`src/rtl/phys_freelist.sv`:
```
// phys_freelist: rename-stage physical tag free list.
// Hands out up to two tags per cycle from a circular FIFO and takes back up to
// two retired tags per cycle at the tail. A speculative head serves allocation
// and a committed head tracks retirement, so a flush rolls back in one cycle.
// Optional macro FREELIST_CHK_EN adds a per-tag free-vector and a sticky
// chk_err output that flags double frees and allocation of non-free tags.
//
// Handshake: alloc_req is a per-slot request and alloc_gnt is an all-or-nothing
// combinational grant. Tags are consumed only in a cycle where alloc_gnt is 1;
// with alloc_gnt 0 nothing moves and the requester retries. free_en and
// commit_cnt are unconditional (there is no back-pressure on them).
module phys_freelist #(
  parameter int NPHYS = 32,
  parameter int NARCH = 16,
  parameter int PRW   = $clog2(NPHYS),
  parameter int DEPTH = NPHYS - NARCH,
  parameter int PW    = $clog2(DEPTH) + 1
) (
  input  logic                clk,
  input  logic                rst,
  input  logic [1:0]          alloc_req,
  output logic                alloc_gnt,
  output logic [1:0][PRW-1:0] alloc_tag,
  input  logic [1:0]          free_en,
  input  logic [1:0][PRW-1:0] free_tag,
  input  logic [1:0]          commit_cnt,
  input  logic                recover,
  output logic [PW-1:0]       free_count,
  output logic                empty
`ifdef FREELIST_CHK_EN
  ,
  output logic                chk_err
`endif
);

  localparam int IW = PW - 1;

  logic [PRW-1:0] r_entry [DEPTH];
  logic [PW-1:0]  r_spec_head;
  logic [PW-1:0]  r_commit_head;
  logic [PW-1:0]  r_tail;

  logic [1:0]     w_alloc_n;
  logic [1:0]     w_free_n;
  logic [PW-1:0]  w_spec_head1;
  logic [PW-1:0]  w_tail1;
  logic [IW-1:0]  w_free_idx1;
  logic [PW-1:0]  w_commit_next;
  logic [PW-1:0]  w_tail_next;

  // Request/free counts and the "next slot" pointers used by the second lane.
  always_comb begin
    w_alloc_n     = {1'b0, alloc_req[0]} + {1'b0, alloc_req[1]};
    w_free_n      = {1'b0, free_en[0]} + {1'b0, free_en[1]};
    w_spec_head1  = r_spec_head + PW'(1);
    w_tail1       = r_tail + PW'(1);
    w_free_idx1   = free_en[0] ? w_tail1[IW-1:0] : r_tail[IW-1:0];
    w_commit_next = r_commit_head + PW'(commit_cnt);
    w_tail_next   = r_tail + PW'(w_free_n);
  end

  // Occupancy, grant and zero-latency tag read from the speculative head.
  always_comb begin
    free_count   = r_tail - r_spec_head;
    empty        = (free_count == '0);
    alloc_gnt    = !rst && !recover && (free_count >= PW'(w_alloc_n));
    alloc_tag[0] = r_entry[r_spec_head[IW-1:0]];
    alloc_tag[1] = alloc_req[0] ? r_entry[w_spec_head1[IW-1:0]]
                                : r_entry[r_spec_head[IW-1:0]];
  end

  // Pointer updates: each pointer moves independently every cycle.
  always_ff @(posedge clk) begin
    if (rst) begin
      r_spec_head   <= '0;
      r_commit_head <= '0;
      r_tail        <= PW'(DEPTH);
    end else begin
      r_commit_head <= w_commit_next;
      r_tail        <= w_tail_next;
      if (recover) begin
        r_spec_head <= w_commit_next;
      end else if (alloc_gnt) begin
        r_spec_head <= r_spec_head + PW'(w_alloc_n);
      end
    end
  end

  // Tag storage: reset holds the unmapped tags, frees write at the tail.
  always_ff @(posedge clk) begin
    if (rst) begin
      for (int i = 0; i < DEPTH; i++) begin
        r_entry[i] <= PRW'(NARCH + i);
      end
    end else begin
      if (free_en[0]) begin
        r_entry[r_tail[IW-1:0]] <= free_tag[0];
      end
      if (free_en[1]) begin
        r_entry[w_free_idx1] <= free_tag[1];
      end
    end
  end

`ifndef SYNTHESIS
  logic [PW-1:0] w_inflight;
  logic [PW-1:0] w_occ_next;
  assign w_inflight = r_spec_head - r_commit_head;
  assign w_occ_next = w_tail_next - w_commit_next;

  // Illegal usage by the surrounding pipeline; no hardware recovery exists.
  always_ff @(posedge clk) begin
    if (!rst) begin
      assert (commit_cnt != 2'd3);
      assert (PW'(commit_cnt) <= w_inflight);
      assert (w_occ_next <= PW'(DEPTH));
    end
  end
`endif

`ifdef FREELIST_CHK_EN
  logic [NPHYS-1:0] r_free_vec;
  logic [NPHYS-1:0] w_free_vec_next;
  logic             w_chk_hit;
  logic             r_chk_err;

  // Shadow free-vector: granted allocs clear, frees set; flag inconsistencies.
  always_comb begin
    w_free_vec_next = r_free_vec;
    w_chk_hit       = 1'b0;
    if (alloc_gnt) begin
      if (alloc_req[0]) begin
        if (!r_free_vec[alloc_tag[0]]) w_chk_hit = 1'b1;
        w_free_vec_next[alloc_tag[0]] = 1'b0;
      end
      if (alloc_req[1]) begin
        if (!r_free_vec[alloc_tag[1]]) w_chk_hit = 1'b1;
        w_free_vec_next[alloc_tag[1]] = 1'b0;
      end
    end
    if (free_en[0]) begin
      if (r_free_vec[free_tag[0]]) w_chk_hit = 1'b1;
      w_free_vec_next[free_tag[0]] = 1'b1;
    end
    if (free_en[1]) begin
      if (r_free_vec[free_tag[1]]) w_chk_hit = 1'b1;
      w_free_vec_next[free_tag[1]] = 1'b1;
    end
    if (free_en == 2'b11 && free_tag[0] == free_tag[1]) w_chk_hit = 1'b1;
  end

  // Free-vector and sticky error register.
  always_ff @(posedge clk) begin
    if (rst) begin
      for (int i = 0; i < NPHYS; i++) begin
        r_free_vec[i] <= (i >= NARCH);
      end
      r_chk_err <= 1'b0;
    end else begin
      r_free_vec <= w_free_vec_next;
      if (w_chk_hit) r_chk_err <= 1'b1;
    end
  end

  assign chk_err = r_chk_err;
`endif

endmodule

```
`config.mk`:
```
export PLATFORM = ihp-sg13g2
export DESIGN_NAME = phys_freelist
export DESIGN_NICKNAME = d
export VERILOG_FILES = /design/src/rtl/phys_freelist.sv
export SDC_FILE = /design/constraint.sdc
export NUM_CORES = 1
export LEC_CHECK = 0
export ABC_AREA = 1
export BUFFER_PORTS_ARGS = -buffer_cell sg13g2_buf_2
export CORE_UTILIZATION = 40
export CTS_CLUSTER_DIAMETER = 60
export DETAILED_ROUTE_END_ITERATION = 8
export HOLD_SLACK_MARGIN = 0.1
export PLACE_DENSITY_LB_ADDON = 0.15
export REMOVE_ABC_BUFFERS = 1
export SLEW_MARGIN = 20
export SYNTH_ARGS = -nofsm -noshare
export SYNTH_HDL_FRONTEND = slang
export SYNTH_SLANG_ARGS = --single-unit
```
`constraint.sdc`:
```
create_clock -name clk -period 2.5 [get_ports clk]
set_input_delay 0.75 -clock clk [delete_from_list [all_inputs] [get_ports clk]]
set_output_delay 0.75 -clock clk [all_outputs]
set_load 0.005 [all_outputs]
```
==> impl.org, run 1 <==
** Status
- The flow ran to the end, but the final reports show violations.
- Violations in the final reports :: fanout limit

** Hold path
- The worst hold path belongs to the class flip-flop to flip-flop.

** Logic synthesis
- In the post-synthesis netlist, the cell with the most instances is nand2_1.
- For this run, the leading register cell type out of synthesis is dfrbpq_1.
- In this run the biggest area consumer among cell types represents 39.9% of the synthesized area.
- Of the synthesized area, sequential elements account for 39.9%.
- Biggest area contributors in the synthesized netlist :: dfrbpq_1 40%, nand2_1 9.3%, a221oi_1 5.9%
- Number of warning messages in the yosys log :: 1
- Cell taking the most area after synthesis :: dfrbpq_1
- Synthesis instantiated 33 different standard cells from the library.
- List of most frequent post-synthesis cells :: 155 x nand2_1, 122 x inv_1, 99 x dfrbpq_1, 85 x nor2_1, 75 x nand3_1
- In this run the cell area of the synthesized design comes to ~12000 um^2.
- In this run, synthesis produced a sequential element count of 99.
- In this run the mean area of a mapped cell was around 13 um^2.
- Cell count after synthesis :: just over 900

** Power
- Switching power summed over all nets :: 1.03 mW
- The clock network accounts for 34.1% of the total power.
- The internal portion of the total power is 3.35 mW.
- In this run switching power makes up approximately a quarter of total power.
- Summed over all cells, the static leakage comes to 1020 nW.
- VDD sags by at most 10.7 mV.
- Sequential fraction of design power :: 49.5%
- Ratio of total power to cell area :: between 300 and 400 nW/um^2
- Of the total power, combinational logic draws 16.4%.

** STA
- The tightest hold path in the finished design has a slack of 0.314 ns.
- Clock skew after layout :: 0.00457 ns
- Final setup viols :: 0
- The number of hold-slack violations in the final timing report was 0.
- Summed over all failing endpoints, the final setup total negative slack is 0 ns.
- For the pin with the worst max-slew slack, the measured transition is 0.470 ns.
- For this run, the top clock speed supported by timing is 0.422 GHz.
- Worst rel slew slack :: between 80% and 90%
- Setup repair after global routing missed its margin :: false
- For the finished layout, the period the worst path requires is 2.37 ns.
- The final count of pins violating max slew is 0.
- Of the available clock period, the critical path in the final layout requires a little over nine tenths.
- The max-fanout violation count was 1.

** CTS
- TritonCTS built the clock tree.
- Number of levels the H-tree was split into :: 4
- The root buffer cell chosen for the clock tree is buf_8.
- Clock insertion delay at the later pin of the skew report :: 0.30 ns
- Worst-path clk slew :: 0.03 ns
- After clock tree synthesis, the setup repair step added 0 buffers.
- The clock passes through at most 2 buffers.
- Number of buffers created by CTS :: 17
- Counting every sink on the clock net gives 99.
- The number of hold buffers added after CTS was 0.

** Floorplanning
- The core region is 29600 um^2.
- The die is ~210 um wide.
- Inserted tap cell count :: 0
- DIE AREA :: between 40000 and 50000 um^2
- In this run the vertical extent of the chip is 209 um.
- During I/O placement, the number of pins put on the boundary was 36.
- Row generation in the floorplan step produced 45 rows.
- Initial cell density of the core :: 41.1%

** Drt
- Post-route Metal2 wirelength :: ~15000 um
- Metal3 wire len :: 14300 um
- Routed wl Metal4 :: 1930 um
- The first detailed-routing pass took 5 iterations.
- For this block, the initial DRC count from the detailed router was 438.
- The routed layout has 6751 vias.
- Number of vias per cell :: 6.17
- Dividing the detail-routed wire length by the instance count gives 28.6 um.
- Post-DRT Antenna Nets :: 0
- Top routing layer used :: Metal4
- Summed over all layers, the routed wires come to 31300 um.
- In the routed design, unresolved DRC markers number 0.

** Cells and area
- Summing all multi-input logic gate instances after layout gives roughly 5900 um^2.
- Area Overhead vs Synth :: 15.4%
- Count of fill cells added during filler insertion :: 1863
- 0 antenna diodes ended up in the layout.
- Final Net Count :: 1103
- Ratio of cells with drive above 1 in the final layout :: 15.1%
- Register area :: 4850 um^2

** Global routing
- Entering global routing, the biggest net connects 17 pins.
- GRT Resource Usage Total :: 9.54%
- After global routing the overflow that remains totals 0.
- Via count of the first global-routing pass :: 6585
- The first global-routing pass estimated 46500 um of wire.
- The initial antenna violation count is 0.

** Placed design
- Weighted congestion reported at the end of routability-driven placement :: 0.531
- The HPWL after detailed placement is 25200 um.
- Port buffering added 35 buffers.

** Worst setup path
- Data arrival time of the critical path :: between 1.5 and 2 ns
- Data required time of the worst path :: ~1.8 ns
- The worst setup path is of the flip-flop to primary output kind.
- Largest fanout on the critical path :: 8
- STA classifies the critical path endpoint as a primary output.
- The worst setup path is launched from a flip-flop.

** Flow run
- Max-cap violations in this run came to 0.
[sequential cells by signal (all words and copies together) (netlist names), named ones only]
name,cells
r_spec_head,5
r_commit_head,5
r_entry,80
r_tail,5
[power groups by stage]
stage               logic [mW]  registers [mW]  clock network, mW
floorplan                0.401            2.19                  0
global placement         0.694            2.19                  0
detailed placement       0.696            2.19                  0
CTS                      0.702            2.17               1.52
global route             0.793            2.18               1.58
finish                   0.718            2.17               1.50
[routing by layer]
layer	global-route usage, %	vias up
Metal2	23.0	3106
Metal5	0	-
Metal1	-	3377
Metal4	0.291	0
Metal3	15.7	268
[layout by cell type, fill, tap and decap left out, types with 46 or more instances in the layout]
cell type,Yosys,layout
a21oi_1,46,46
a221oi_1,49,49
buf_2,9,53
dfrbpq_1,99,97
inv_1,122,130
nand2_1,155,155
nand3_1,75,75
nor2_1,85,84
o21ai_1,71,71
tiehi,1,99
[worst max-delay path, cell delays in order, from the launching register on]
cell and delay (ns):
dfrbpq_2 0.22, inv_2 0.07, nor2_1 0.13, buf_2 0.16, buf_2 0.13, a22oi_1 0.09
nand3_1 0.07, nand3_1 0.17, and2_1 0.12, a21oi_1 0.07, buf_2 0.09
[what timing repair did]
item                       in CTS  in global routing
gates resized for setup         4                 22
setup endpoints to repair       5                  5
pin swaps                       0                  1
[worst paths after layout]
check            startpoint       endpoint  slack [ns]  cells past startpoint
max          r_spec_head[0]   alloc_tag[7]        0.13                     10
min           r_entry[1][2]  r_entry[1][2]        0.31                      2
max reg2reg       r_tail[1]  r_entry[1][0]        1.03                     12
min reg2reg   r_entry[1][2]  r_entry[1][2]        0.31                      2
[final cells by class]
type                    instances  share of cell area (%)
tie cells                      99                    5.13
repair buffers                 94                    5.71
clock buffers                  17                    5.35
clock inverters                13                   0.505
inverters                     146                    6.25
flip-flops and latches         99                    34.6
multi-input cells             627                    42.4
[metrics by stage]
stage	cells	utilization, %	power, mW	setup WS, ns	area (um^2)
detailed placement	1065	44.5	2.88	0.275	13100
CTS	1095	47.3	4.39	0.00124	14000
floorplan	971	-	2.59	-0.283	12400
global placement	1065	44.5	2.88	0.294	13100
global route	1095	47.4	4.55	0.00438	14000
finish	1095	47.4	4.39	0.128	14000
[logic make-up after synthesis]
kind of cell / Yosys count / synth area share, %
other: 1 / 0.0598
AO/OA/AOI/OAI: 202 / 17.9
AND/OR/NAND/NOR: 406 / 28.8
buffers and inverters: 196 / 11.0
XOR/XNOR: 19 / 2.27
flip-flops: 99 / 39.9
No activity file was read; power rests on OpenSTA's default activity.
==> run 2: changes to the inputs <==
--- a/config.mk
+++ b/config.mk
@@ -7,7 +7,9 @@
 export LEC_CHECK = 0
 export ABC_AREA = 1
 export BUFFER_PORTS_ARGS = -buffer_cell sg13g2_buf_2
+export CORE_MARGIN = 20
 export CORE_UTILIZATION = 40
+export CTS_BUF_LIST = sg13g2_buf_4
 export CTS_CLUSTER_DIAMETER = 60
 export DETAILED_ROUTE_END_ITERATION = 8
 export HOLD_SLACK_MARGIN = 0.1
==> run 2 against run 1 <==
The run still ends with fanout limit unresolved; register-to-register slack hardly changed; non-clock buffer count is 8 higher; die area is 4.8% higher; cell count is 0.73% higher; largest power group unchanged; highest routed layer is now Metal5.
==> impl.org, run 2 (synthesis gave the netlist of run 1 again) <==
** Status
- Outcome :: complete, but fails checks
- Violations in the final reports :: fanout limit

** STA
- The max-fanout violation count was 1.
- Final min period :: 2.41 ns
- Across all setup checks in the final design, the least slack found is 0.0934 ns.
- Across the routed clock network, the largest skew measured is 0.0119 ns.
- Worst rel slew slack :: 81.5%
- Final period utilization :: 96.3%
- Setup repair after global routing missed its margin :: false
- Slew Limit Fails :: 0
- Derived from the worst setup path, the maximum achievable clock frequency is 0.416 GHz.
- For the pin with the worst max-slew slack, the measured transition is 0.463 ns.
- Setup violations remaining at the end of the flow were counted as 0.
- Fin. Hold Viols :: 0

** Placed design
- Buffers placed on the I/O ports in this run total 35.
- Pre-CTS worst setup slack :: 0.270 ns
- Including well taps, the total number of placed cells is 1067.
- Dpl hpwl :: 25500 um
- Weighted congestion reported at the end of routability-driven placement :: 0.547

** CTS
- At the later pin of the worst-skew pair, clock insertion delay measures 0.31 ns.
- TritonCTS clock tree :: done
- Root cell of the clock tree :: buf_4
- CTS built an H-tree with a depth of 4.
- Number of buffers created by CTS :: 17
- Number of sinks on the clock net :: 99
- Worst-case clock buffer depth :: 2
- After clock tree synthesis, the clock-pin slew on the worst setup and hold paths is around 0.050 ns.

** Cells and area
- Ratio of cells with drive above 1 in the final layout :: 14.5%
- The area growth from synthesis to layout is 11.7%.
- The top cell types in the final layout, fill and taps aside, are 155 x nand2_1, 132 x inv_1, 99 x tiehi, 96 x dfrbpq_1, 84 x nor2_1.
- Excluding fillers, the count of instances in the completed layout stands at 1103.
- Across the whole layout, storage elements account for 4860 um^2.
- Count of fill cells added during filler insertion :: 1899
- Final core occ :: 45.9%
- The register with the most flip-flops in the final layout is r_entry.
- Largest register FFs :: 80
- 0 antenna diodes ended up in the layout.
- Summing all multi-input logic gate instances after layout gives roughly 5900 um^2.
- The library cell used most frequently in the layout, excluding fill and tap cells, is nand2_1.
- After the last flow step, the layout net total stands at 1111.

** Worst setup path
- The cell family contributing the most delay on the critical path is buffers and inverters.
- Largest fanout on the critical path :: 8
- The worst setup path is captured at a primary output.
- Data arrival time of the critical path :: 1.66 ns
- Depth of the worst register-to-register path :: 12
- STA classifies the critical path startpoint as a flip-flop.
- Critical R2R Capture :: r_entry[6][4]
- Data required time of the worst path :: 1.75 ns
- The number of buffers and inverters on the critical path is 3.
- Worst reg2reg path startpoint :: r_tail[1]
- Number of gates on the worst path with buffers counted :: 9
- Delay of the slowest critical-path stage :: 0.21 ns
- Traced cell by cell, the critical path runs through buf_1 -> buf_1 -> a21oi_1 -> o21ai_1 -> nand3b_1 -> nand3_1 -> nand2_1 -> a21o_1 -> buf_2.
- In this run the register-to-register setup slack is 1.04 ns.
- Most frequent cell on the critical path :: buf_1
- The slowest stage of the critical path is the dfrbpq_1 cell.
- The critical path is of the flip-flop to primary output type.

** Floorplanning
- The floorplan step defined a core boundary enclosing 29600 um^2.
- Number of placement rows :: 45
- Initial cell density of the core :: 41.1%
- The die covers 45900 um^2.
- Die span in y :: 214 um
- Horizontal die dimension :: 214 um
- Inserted tap cell count :: 0
- Num ports :: 36

** Drt
- Count of routing violations after the opening detailed-route iteration :: slightly above 400
- Dividing the detail-routed wire length by the instance count gives 28.5 um.
- For this block, the routed nets add up to around 31000 um of wire.
- Once detail routing completed, the nets flagged for antenna violations numbered 0.
- After detailed routing, the number of vias per cell comes to around 6.
- Summing over every cut layer, the via total after detailed routing is just under 7000.
- For this run, design rule violations remaining after detail routing come to 0.
- For this run, the detailed router's first-pass iteration total came to 5.

** Global routing
- Via count of the first global-routing pass :: 6611
- In the global route stage, overall resource usage came out at 9.31%.
- The initial antenna violation count is 0.
- Pin count of the biggest net entering global routing :: 17
- Overflow left after global routing :: 0
- First-pass GRT wire length :: 47000 um

** Power
- Switching power summed over all nets :: 891 uW
- Summed over all cells, the static leakage comes to 1030 nW.
- Clock power frac :: 18.2%
- The internal power of the cells totals about 2.6 mW.
- Combinational logic is responsible for 20.6% of the overall power.
- The share of total power dissipated in sequential elements is 61.2%.
- Switching Fraction :: approximately a quarter
- The worst-case IR drop observed on VDD is roughly 10 mV.
- Design Power :: 3.53 mW
- In this run the power density over the cells is between 200 and 300 nW/um^2.

** Hold path
- In this run the worst hold path is classified as flip-flop to flip-flop.
- The worst hold path terminates at r_entry[1][2].
- The worst hold path passes through 2 cells.
- Startpoint of the most critical hold path :: r_entry[1][2]

** Flow run
- Maximum capacitance violations :: 0
run 2: cell count changes in the layout (fill, tap and decap cells not counted), sizes merged:
cell,change
buf,+8
run 2: worst register-to-register path: cells and delay by family, from the launching register on:
| family | cells | stage delay [ns] |
|---|---|---|
| buffers and inverters | 4 | 0.29 |
| AND/OR/NAND/NOR | 7 | 0.66 |
| AO/OA/AOI/OAI | 1 | 0.09 |
| flip-flops | 1 | 0.30 |
run 2: repair_timing:
action                                  CTS  global route
hold buffers                              0             0
endpoints found under the setup margin    5             5
pin swaps                                 1             3
setup buffers                             0             6
gates resized for setup                   4            16
hold endpoints to repair                  0             0
run 2: worst max path at each step:
stage	start	endpoint
2_1_floorplan	r_spec_head[0]	alloc_tag[7]
3_3_place_gp	r_spec_head[0]	alloc_tag[8]
3_5_place_dp	r_spec_head[0]	alloc_tag[8]
4_1_cts	r_spec_head[1]	alloc_tag[7]
5_1_grt	flip-flop	alloc_tag[5]
6_report	flip-flop	alloc_tag[8]
run 2: layout make-up:
cell class / count / area share [%]
clock buffer: 17 / 1.82
timing repair buffer: 102 / 6.27
sequential: 99 / 35.8
inverter: 146 / 6.43
multi-input combinational: 627 / 43.9
clock inverter: 13 / 0.522
tie: 99 / 5.30
run 2: power groups by stage:
stage | sequential (mW) | clock (mW) | combinational, mW
floorplan | 2.19 | 0 | 0.401
global placement | 2.19 | 0 | 0.699
detailed placement | 2.19 | 0 | 0.701
CTS | 2.16 | 0.665 | 0.705
global route | 2.16 | 0.734 | 0.802
finish | 2.16 | 0.642 | 0.726
run 2: metal layers:
layer   vias up  wire length [um]  global-route usage, %  share of wire, %
Metal1     3389                 -                      -                 -
Metal2     3095             15100                   22.2                48
Metal3      234             14400                   15.4                46
Metal4        6              1950                  0.360               6.2
Metal5        -                45                      0              0.14
run 2: stage by stage:
| stage | hold slack, ns | setup TNS (ns) | instance area, um^2 |
|---|---|---|---|
| after global routing | 0.334 | 0 | 13600 |
| after floorplan | 0.277 | -1.40 | 12400 |
| after detailed placement | 0.308 | 0 | 13200 |
| after global placement | 0.305 | 0 | 13200 |
| after CTS | 0.323 | 0 | 13500 |
| final | 0.320 | 0 | 13600 |
